File: src/rtl/fifo_pkg.sv
// rtl/fifo_pkg.sv - shared FIFO sizing constants and types
package fifo_pkg;

    localparam int DEFAULT_DEPTH = 4;
    localparam int ADDR_W        = $clog2(DEFAULT_DEPTH);
    localparam int PTR_W         = ADDR_W + 1;

    typedef logic [ADDR_W-1:0] addr_t;
    typedef logic [PTR_W-1:0]  ptr_t;

endpackage

File: src/rtl/fifo_control_unit_if.sv
// rtl/fifo_control_unit_if.sv - request, register-file and status signals of the FIFO controller
interface fifo_control_unit_if
    import fifo_pkg::*;
#(
    parameter int AW = ADDR_W
);
    logic          push;
    logic          pop;
    logic [AW-1:0] w_addr;
    logic [AW-1:0] r_addr;
    logic          we;
    logic          full;
    logic          empty;
    logic [AW:0]   count;
    logic          almost_full;
    logic          almost_empty;
    logic          overflow;
    logic          underflow;

    modport master (
        output push, pop,
        input  w_addr, r_addr, we, full, empty, count,
        input  almost_full, almost_empty, overflow, underflow
    );

    modport slave (
        input  push, pop,
        output w_addr, r_addr, we, full, empty, count,
        output almost_full, almost_empty, overflow, underflow
    );

endinterface

File: src/rtl/fifo_control_unit.sv
// rtl/fifo_control_unit.sv - FIFO pointer/flag controller driving a dual-port register file
module fifo_control_unit
    import fifo_pkg::*;
#(
    parameter int DEPTH    = DEFAULT_DEPTH,
    parameter int AF_LEVEL = DEPTH - 1,
    parameter int AE_LEVEL = 1
) (
    input  logic                clk,
    input  logic                rst_n,
    fifo_control_unit_if.slave  bus
);
    localparam int AW = $clog2(DEPTH);
    localparam int PW = AW + 1;
    localparam logic [PW-1:0] AF_L = PW'(AF_LEVEL);
    localparam logic [PW-1:0] AE_L = PW'(AE_LEVEL);

    logic [PW-1:0] w_ptr;
    logic [PW-1:0] r_ptr;
    logic [PW-1:0] occ;
    logic          full;
    logic          empty;
    logic          push_ok;
    logic          pop_ok;
    logic          overflow_q;
    logic          underflow_q;

    // Status comes only from registered pointers, so push/pop never reach the flags.
    assign empty = (w_ptr == r_ptr);
    assign full  = (w_ptr[AW-1:0] == r_ptr[AW-1:0]) && (w_ptr[AW] != r_ptr[AW]);
    assign occ   = w_ptr - r_ptr;

    // A pop in the same cycle frees the slot, so a full FIFO still accepts the push.
    assign push_ok = bus.push && (!full || bus.pop);
    assign pop_ok  = bus.pop && !empty;

    always_ff @(posedge clk) begin
        if (!rst_n) begin
            w_ptr       <= '0;
            r_ptr       <= '0;
            overflow_q  <= 1'b0;
            underflow_q <= 1'b0;
        end else begin
            if (push_ok) begin
                w_ptr <= w_ptr + PW'(1);
            end
            if (pop_ok) begin
                r_ptr <= r_ptr + PW'(1);
            end
            if (bus.push && full && !bus.pop) begin
                overflow_q <= 1'b1;
            end
            if (bus.pop && empty) begin
                underflow_q <= 1'b1;
            end
        end
    end

    assign bus.we           = push_ok && rst_n;
    assign bus.w_addr       = w_ptr[AW-1:0];
    assign bus.r_addr       = r_ptr[AW-1:0];
    assign bus.full         = full;
    assign bus.empty        = empty;
    assign bus.count        = occ;
    assign bus.almost_full  = (occ >= AF_L);
    assign bus.almost_empty = (occ <= AE_L);
    assign bus.overflow     = overflow_q;
    assign bus.underflow    = underflow_q;

endmodule

File: src/flat_wrapper.sv
// flat-port wrapper written by rule: the top's interface ports become plain ports
module fifo_control_unit_flat import fifo_pkg::*;
#(
    parameter int DEPTH    = DEFAULT_DEPTH,
    parameter int AF_LEVEL = DEPTH - 1,
    parameter int AE_LEVEL = 1
)
  (clk, rst_n, bus_push, bus_pop, bus_w_addr, bus_r_addr, bus_we, bus_full, bus_empty, bus_count, bus_almost_full, bus_almost_empty, bus_overflow, bus_underflow);
  fifo_control_unit_if #(.AW(2)) bus_i ();
  input  logic clk;
  input  logic rst_n;
  input wire logic [$bits(bus_i.push)-1:0] bus_push;
  input wire logic [$bits(bus_i.pop)-1:0] bus_pop;
  output wire logic [$bits(bus_i.w_addr)-1:0] bus_w_addr;
  output wire logic [$bits(bus_i.r_addr)-1:0] bus_r_addr;
  output wire logic [$bits(bus_i.we)-1:0] bus_we;
  output wire logic [$bits(bus_i.full)-1:0] bus_full;
  output wire logic [$bits(bus_i.empty)-1:0] bus_empty;
  output wire logic [$bits(bus_i.count)-1:0] bus_count;
  output wire logic [$bits(bus_i.almost_full)-1:0] bus_almost_full;
  output wire logic [$bits(bus_i.almost_empty)-1:0] bus_almost_empty;
  output wire logic [$bits(bus_i.overflow)-1:0] bus_overflow;
  output wire logic [$bits(bus_i.underflow)-1:0] bus_underflow;
  assign bus_i.push = bus_push;
  assign bus_i.pop = bus_pop;
  assign bus_w_addr = bus_i.w_addr;
  assign bus_r_addr = bus_i.r_addr;
  assign bus_we = bus_i.we;
  assign bus_full = bus_i.full;
  assign bus_empty = bus_i.empty;
  assign bus_count = bus_i.count;
  assign bus_almost_full = bus_i.almost_full;
  assign bus_almost_empty = bus_i.almost_empty;
  assign bus_overflow = bus_i.overflow;
  assign bus_underflow = bus_i.underflow;
  fifo_control_unit #(.DEPTH(DEPTH), .AF_LEVEL(AF_LEVEL), .AE_LEVEL(AE_LEVEL)) u_core (.clk(clk), .rst_n(rst_n), .bus(bus_i));
endmodule
File: config.mk
export PLATFORM = asap7
export DESIGN_NAME = fifo_control_unit_flat
export DESIGN_NICKNAME = d
export VERILOG_FILES = /design/src/rtl/fifo_pkg.sv /design/src/rtl/fifo_control_unit_if.sv /design/src/rtl/fifo_control_unit.sv /design/src/flat_wrapper.sv
export SDC_FILE = /design/constraint.sdc
export NUM_CORES = 1
export LEC_CHECK = 0
export BUFFER_PORTS_ARGS = -buffer_cell BUFx2_ASAP7_75t_R
export CAP_MARGIN = 15
export CELL_PAD_IN_SITES_DETAIL_PLACEMENT = 1
export CELL_PAD_IN_SITES_GLOBAL_PLACEMENT = 1
export CORE_MARGIN = 2.5
export CORE_UTILIZATION = 34
export CORNER = TC
export DETAILED_ROUTE_END_ITERATION = 10
export PLACE_DENSITY_LB_ADDON = 0.1
export SLEW_MARGIN = 0
export SYNTH_ARGS = -nofsm -noshare
export SYNTH_HDL_FRONTEND = slang
export SYNTH_SLANG_ARGS = --single-unit
File: constraint.sdc
# times in ps, capacitances in fF
create_clock -name clk -period 300 [get_ports clk]
set_clock_uncertainty 15 [all_clocks]
set_input_delay 60 -clock clk [delete_from_list [all_inputs] [get_ports clk]]
set_output_delay 60 -clock clk [all_outputs]
set_load 1 [all_outputs]
### Yosys cells after proc, flatten, opt, wreduce, memory -nomap -nowiden

Cells that the tools add are included.

* eq/ne operators: 3
* $add $sub $neg: 3
* reductions and logical operators: 11
* order comparisons: 2

Operators by type and width (number)
* $logic_and 1x1->1: 7
* $add 3x1->3 const B: 2
* $eq 3x3->1: 1
* $ge 3x2->1 const B: 1
* $le 3x1->1 const B: 1
* $logic_not 1->1: 3
* $sub 3x3->3: 1
* $eq 2x2->1: 1
* $logic_or 1x1->1: 1
* $ne 1x1->1: 1

* output and inout port bits: 14
* bits of input ports: 4
* word-level logic and storage cells: 23
* flip-flop bits (word level): 8

### Longest topological paths before layout

Gate-level depths: netlist (run 1).

* depth after elaboration: 6
* mapped depth: 5
* gate-level depth less buffers: 5

### Worst setup path after synthesis (run 1)

No wires, ideal clock.

* kind: register to output
* start: register u_core.r_ptr[0]
* end: output bus_almost_full
* setup slack: 8.7 ps
* buffers on the path: 0
* arrival: 216.3 ps
* cell stages (with the launch flop): 5
* required time: 225.0 ps
* cell sequence: DFFHQNx1 INVx1 AND2x2 FAx1 AO21x1

* word-level cells in the longest chain between the ends: 2

RTL lines
* start, declared: RTL line fifo_control_unit.sv:19 `logic [PW-1:0] r_ptr;`
* start signal, assigned: RTL line fifo_control_unit.sv:48 `r_ptr <= r_ptr + PW'(1);`
* $sub 3x3->3: RTL line fifo_control_unit.sv:31 `assign occ = w_ptr - r_ptr;`
* named net bus_count[1]: RTL line flat_wrapper.sv:19 `output wire logic [$bits(bus_i.count)-1:0] bus_count;`
* $ge 3x2->1: RTL line fifo_control_unit.sv:65 `assign bus.almost_full = (occ >= AF_L);`
* end, declared: RTL line flat_wrapper.sv:20 `output wire logic [$bits(bus_i.almost_full)-1:0] bus_almost_full;`

The timed path passes the listed nets, and every way through them passes these cells.

### Worst setup path after layout (run 1)

* start: register u_core.r_ptr[0]
* end: output bus_almost_full

* word-level cells in the longest chain between the ends: 2

RTL lines (RTL line)
* $sub 3x3->3: fifo_control_unit.sv:31
* $ge 3x2->1: fifo_control_unit.sv:65

No other way between the ends.

==> results of run 1 <==
[how the worst max path moves through the flow]
stage,to,slack [ps],cells after the start
4_1_cts,bus_almost_empty,-23,6
5_1_grt,bus_almost_full,-33,6
2_1_floorplan,bus_almost_full,9,4
3_5_place_dp,bus_almost_empty,13,6
6_report,bus_almost_full,-20,6
3_3_place_gp,bus_almost_empty,16,6
[registers in the layout, summed over array words and instances, names as in the netlist]
register and count:
u_core.bus.overflow 1, u_core.w_ptr 3, u_core.bus.underflow 1, u_core.r_ptr 3
[worst min-delay path, stage by stage]
cell	delay (ps)
BUFx2	24
OAI21x1	11
AOI21x1	8
[per-stage QoR]
stage / hold slack, ps / instance area [µm²] / power, W / setup TNS (ps) / util (%)
2_1_floorplan: 49.60 / 7.348 / 0.00006704 / 0 / -
3_3_place_gp: 56.69 / 9.419 / 0.00008225 / 0 / 47.50
3_5_place_dp: 57.37 / 9.419 / 0.00008238 / 0 / 47.50
4_1_cts: 35.54 / 10.32 / 0.0001112 / -76.12 / 52.06
5_1_grt: 35.99 / 10.51 / 0.0001190 / -135.7 / 53.01
6_report: 36.35 / 10.51 / 0.0001137 / -61.90 / 53.01
[power groups by stage]
stage | registers [W] | logic (W) | clock network, W
after CTS | 0.0000371 | 0.0000521 | 0.0000220
after detailed placement | 0.0000385 | 0.0000438 | 0
after floorplan | 0.0000390 | 0.0000280 | 0
after global placement | 0.0000385 | 0.0000438 | 0
final | 0.0000371 | 0.0000551 | 0.0000214
after global routing | 0.0000373 | 0.0000587 | 0.0000230
[area by class of cell]
cell class              count  share of cell area [%]
multi-input cells          38                   40.36
repair buffers             28                   22.33
flip-flops and latches      8                   22.19
well taps                  32                   8.877
inverters                   9                   4.161
clock buffers               3                   2.080
[per-layer routing]
layer  share of wire (%)  GRT usage (%)  up-vias
M1                     -              -      242
M2                    43          5.253      284
M3                    40          4.157       25
M5                   5.1          1.403        0
M6                     0              0        0
M7                     0              0        -
M4                    11          1.701       10
[cells by family after synthesis]
group / count (synthesis) / synth area share (%)
adders and majority gates: 1 / 2.778
AOI/OAI and AO/OA: 11 / 15.48
and+or+nand+nor: 20 / 24.60
xor gates and xnor gates: 6 / 13.29
DFF: 8 / 31.75
buffers and inverters: 15 / 12.10
[repair_timing]
item	in CTS	in global routing
cloned	0	0
pin swaps	4	2
setup endpoints to repair	5	7
gates resized for setup	5	4
setup buffers	6	1
[synth_stat cells, types with 2 or more instances]
master | instances | share of area (%)
AND2x2 | 4 | 4.8
AND3x1 | 7 | 8.3
AO21x1 | 5 | 6.0
BUFx2 | 5 | 5.0
DFFHQNx1 | 8 | 32
INVx1 | 8 | 4.8
OAI21x1 | 4 | 6.3
OR3x1 | 5 | 6.0
XNOR2x2 | 3 | 6.5
XOR2x2 | 2 | 4.4
==> results.sh, run 1 <==
export IMPL_status="complete, but fails checks"
export IMPL_violations="setup timing"
export IMPL_drc_errors=0
export IMPL_rr_endpoint="u_core.r_ptr[1]"
export IMPL_worst_ep_arrival_time_ps=245
export IMPL_initial_utilization_pct=37.06
export IMPL_rsz0062_at_grt="yes"
export IMPL_place_hpwl_um=147.9
export IMPL_drtIter0Drc=14
export IMPL_drive_gt1_share_pct=52.33
export IMPL_ys_ff_latch=8
export IMPL_power_density_mw_per_mm2=10810
export IMPL_clk_latency_ps=38
export IMPL_grt_pass1_vias=565
export IMPL_setup_slack_ps=-19.80
export IMPL_synth_flop_cell="DFFHQNx1"
export IMPL_rr_worst_depth=7
export IMPL_dieArea_um2=93.08
export IMPL_worstSetupStartpoint="u_core.r_ptr[0]"
export IMPL_regArea_um2=2.333
export IMPL_port_buffers=17
export IMPL_hold_start="rst_n"
export IMPL_ys_seq_area_share_pct=31.75
export IMPL_via_per_inst=4.754
export IMPL_synth_nets=66
export IMPL_cts_buffer_depth=2
export IMPL_globalplace_congestion=0.4546
export IMPL_path_max_fanout=3
export IMPL_routed_wl_um=178
export IMPL_swShare_pct=31.40
export IMPL_synthesis_area_um2=7.348
export IMPL_cp_start_kind="register"
export IMPL_stdcell_count=118
export IMPL_cts_root_buf="BUFx2"
export IMPL_hp_class="primary input to register"
export IMPL_fp_dieH_um=9.648
export IMPL_die_w_um=9.648
export IMPL_dp_cells=108
export IMPL_syn_area_per_cell_um2=0.1205
export IMPL_min_to="u_core.r_ptr[1]"
export IMPL_p_leak_nw=10.01
export IMPL_ant_nets=0
export IMPL_cts_buffers=3
export IMPL_final_common_cell="BUFx3"
export IMPL_tightest_slew_ps=59.73
export IMPL_layout_min_cycle_time_ps=319.8
export IMPL_cts_tree="built"
export IMPL_whs_path_depth=3
export IMPL_pre_cts_ws_ps=12.79
export IMPL_slowest_delay_ps=59
export IMPL_multi_input_area_um2=4.243
export IMPL_p_clk_share_pct=18.8
export IMPL_report_final_setup_viol=5
export IMPL_fin_crit_sh_pct=106.6
export IMPL_yosysWarningCount=1
export IMPL_vias=561
export IMPL_grt_pass1_wl_um=278
export IMPL_num_fill_cells=150
export IMPL_final_nets=93
export IMPL_crit_path_top_delay_cell="DFFHQNx1"
export IMPL_track_usage_pct=2.526
export IMPL_p_sw_w=0.00003569
export IMPL_grt_overflow=0
export IMPL_worstReg2RegStart="u_core.r_ptr[0]"
export IMPL_critPathRequiredTime_ps=225
export IMPL_core_area_um2=19.83
export IMPL_critPathTopFamily="flip-flops"
export IMPL_hold_viol=0
export IMPL_cp_cell_sequence="INVx1 -> AND2x2 -> FAx1 -> XNOR2x2 -> AO21x1 -> BUFx3"
export IMPL_drt_wirelength_per_cell_um=1.508
export IMPL_wl_m2_um=76
export IMPL_diodes=0
export IMPL_fmax_mhz=3127
export IMPL_critical_path_class="register to primary output"
export IMPL_synthArstFlopShare_pct=0
export IMPL_p_int_w=0.00007797
export IMPL_core_rowCount=16
export IMPL_firstDrtPassIters=2
export IMPL_m3_length_um=72
export IMPL_hold_buffers=0
export IMPL_grt_max_degree=10
export IMPL_max_vdd_ir_drop_mv=2.803
export IMPL_wl_m4_um=19
export IMPL_syn_instance_count=61
export IMPL_drv_cap=0
export IMPL_combPwrFrac_pct=48.5
export IMPL_seq_power_share_pct=32.7
export IMPL_critPathCaptureType="primary output"
export IMPL_clk_pin_slew_ps=16
export IMPL_cts_max_level=1
export IMPL_synth_cell_types=20
export IMPL_io_pins=18
export IMPL_regToRegSetupSlack_ps=42
export IMPL_clock_sinks=8
export IMPL_critPathBufInv=2
export IMPL_maxSlewViolCount=0
export IMPL_slew_headroom_pct=81.34
export IMPL_layout_common_cells="16 x BUFx3, 14 x BUFx2, 8 x INVx1, 8 x DFFHQNx1, 6 x AND3x1"
export IMPL_syn2layout_area_growth_pct=43.06
(Power assumes the default switching activity.)
==> inputs of run 2 (changes only) <==
--- a/config.mk
+++ b/config.mk
@@ -5,6 +5,7 @@
 export SDC_FILE = /design/constraint.sdc
 export NUM_CORES = 1
 export LEC_CHECK = 0
+export ABC_AREA = 1
 export BUFFER_PORTS_ARGS = -buffer_cell BUFx2_ASAP7_75t_R
 export CAP_MARGIN = 15
 export CELL_PAD_IN_SITES_DETAIL_PLACEMENT = 1
==> run 2 against run 1 <==
Against the previous run:
- the run still ends with setup timing unresolved
- utilization shrank 3.5 points
- global-route usage hardly changed
- die area increased by 14%
- worst hold slack worse by 3.0 ps
- flip-flop and latch count stayed put
- highest routed layer unchanged
==> results.sh, run 2 <==
export IMPL_drive_gt1_share_pct=51.52
export IMPL_die_w_um=10.32
export IMPL_cts_max_level=1
export IMPL_grt_pass1_wl_um=338
export IMPL_critical_path_class="register to primary output"
export IMPL_critPathRequiredTime_ps=225
export IMPL_synthTopCellsByArea="DFFHQNx1 24%, XOR2x2 10%, OAI21x1 8.5%"
export IMPL_syn_instance_count=74
export IMPL_layout_common_cells="17 x BUFx3, 15 x BUFx2, 9 x INVx1"
export IMPL_pre_cts_ws_ps=21.83
export IMPL_whs_path_depth=3
export IMPL_diodes=0
export IMPL_ant_nets=0
export IMPL_syn_area_per_cell_um2=0.1300
export IMPL_dieArea_um2=106.5
export IMPL_reg_largest_list="u_core.r_ptr x3, u_core.w_ptr x3"
export IMPL_core_area_um2=25.46
export IMPL_core_rowCount=18
export IMPL_max_vdd_ir_drop_mv=2.724
export IMPL_rr_endpoint="u_core.w_ptr[0]"
export IMPL_hp_class="primary input to register"
export IMPL_dp_cells=126
export IMPL_drtIter0Drc=10
export IMPL_fmax_mhz=3235
export IMPL_min_to="u_core.r_ptr[0]"
export IMPL_synth_flop_cell="DFFHQNx1"
export IMPL_io_pins=18
export IMPL_tightest_slew_ps=55.12
export IMPL_ys_ff_latch=8
export IMPL_drt_wirelength_per_cell_um=1.519
export IMPL_worstSetupStartpoint="u_core.r_ptr[2]"
export IMPL_path_max_fanout=3
export IMPL_grt_pass1_vias=677
export IMPL_synthArstFlopShare_pct=0
export IMPL_setup_slack_ps=-9.134
export IMPL_grt_max_degree=6
export IMPL_yosysWarningCount=1
export IMPL_drc_errors=0
export IMPL_firstDrtPassIters=2
export IMPL_cts_buffer_depth=2
export IMPL_clock_sinks=8
export IMPL_fp_dieH_um=10.32
export IMPL_hold_buffers=0
export IMPL_maxSlewViolCount=0
export IMPL_grt_overflow=0
export IMPL_clk_latency_ps=39
export IMPL_critPathCaptureType="primary output"
export IMPL_via_per_inst=4.593
export IMPL_regToRegSetupSlack_ps=37
export IMPL_report_final_setup_viol=3
export IMPL_worst_ep_arrival_time_ps=234
export IMPL_ys_seq_area_share_pct=24.24
export IMPL_yosys_top_cells_count="10 x INVx1, 8 x DFFHQNx1, 7 x OAI21x1"
export IMPL_synth_most_common_cell="INVx1"
export IMPL_p_total_w=0.0001204
export IMPL_utilization_pct=49.54
export IMPL_hold_viol=0
export IMPL_vias=620
export IMPL_netlist_area_leader_share_pct=24.24
export IMPL_final_common_cell="BUFx3"
export IMPL_cts_root_buf="BUFx2"
export IMPL_cts_tree="built"
export IMPL_final_nets=106
export IMPL_clk_pin_slew_ps=18
export IMPL_layout_min_cycle_time_ps=309.1
export IMPL_stdcell_count=135
export IMPL_rr_worst_depth=8
export IMPL_synth_cell_types=21
export IMPL_timing_hold_ws_ps=33.36
export IMPL_p_leak_nw=11.17
export IMPL_hold_start="rst_n"
export IMPL_rsz0062_at_grt="yes"
export IMPL_fin_crit_sh_pct=103.0
export IMPL_cp_start_kind="register"
export IMPL_synth_nets=79
export IMPL_place_hpwl_um=172.8
export IMPL_worstReg2RegStart="u_core.r_ptr[1]"
export IMPL_slew_headroom_pct=82.77
export IMPL_initial_utilization_pct=37.80
export IMPL_track_usage_pct=2.535
export IMPL_routed_wl_um=205
export IMPL_cts_buffers=3
export IMPL_status="complete, but fails checks"
export IMPL_synthesis_area_um2=9.623
export IMPL_synth_top_cell_by_area="DFFHQNx1"
export IMPL_power_density_mw_per_mm2=9544
export IMPL_drv_cap=0
export IMPL_violations="setup timing"
export IMPL_syn2layout_area_growth_pct=31.06
export IMPL_port_buffers=17
export IMPL_globalplace_congestion=0.4547
[run 2: cell types whose count changed in the layout (fill, tap and decap cells not counted), moves of 4 or more]
cell / before / now
OR3x1: 5 / 0
AND3x1: 6 / 0
NOR2x1: 1 / 6
AOI21x1: 1 / 6
XOR2x2: 2 / 6
NAND2x1: 1 / 6
NOR2x2: 0 / 4
[run 2: layout make-up]
class / count / area [µm²]
clock buffers: 3 / 0.2187
fillers: 186 / 12.85
inverters: 11 / 0.5103
multi-input cells: 48 / 6.138
flip-flops and latches: 8 / 2.333
well taps: 36 / 1.050
repair buffers: 29 / 2.362
[run 2: cell families after synthesis]
family | synth area share [%]
AO/OA/AOI/OAI | 17.58
XOR/XNOR | 16.82
adder cells (fa/ha/maj) | 2.121
buffers and inverters | 11.97
flip-flops | 24.24
AND/OR/NAND/NOR | 27.27
[run 2: critical path, cell delays in order, from the launching register on]
cell	delay, ps
DFFHQNx1	62
XOR2x2	49
XNOR2x2	42
AO21x1	23
BUFx3	18
[run 2: stage by stage]
stage / cell area [µm²] / setup TNS, ps
floorplan: 9.623 / 0
global placement: 11.78 / 0
detailed placement: 11.78 / 0
CTS: 12.41 / -35.51
global route: 12.61 / -72.17
finish: 12.61 / -21.97
[run 2: worst max-delay path by stage]
| stage | to | cells past startpoint |
|---|---|---|
| 6_report | bus_almost_full | 4 |
| 5_1_grt | bus_almost_empty | 6 |
| 4_1_cts | bus_almost_full | 6 |
| 3_5_place_dp | bus_almost_full | 6 |
| 3_3_place_gp | bus_almost_full | 6 |
| 2_1_floorplan | bus_almost_full | 3 |
[run 2: report_power, final]
group / internal, W / switching (W) / leakage, nW
logic: 0.0000305 / 0.0000310 / 9.18
registers: 0.0000352 / 0.00000179 / 1.78
clock network: 0.0000103 / 0.0000116 / 0.205
[run 2: routing by layer]
metal | track usage, % | up-vias | wire length, µm
M1 | - | 267 | -
M2 | 5.453 | 315 | 88
M3 | 3.925 | 30 | 82
M4 | 2.073 | 8 | 26
M5 | 1.122 | 0 | 7
M6 | 0 | 0 | 0
M7 | 0 | - | 0
[run 2: repair_timing]
item / CTS / global route
setup buffers: 4 / 2
resized for setup: 4 / 2
pin swaps: 3 / 3
endpoints found under the setup margin: 6 / 6
cloned: 0 / 0
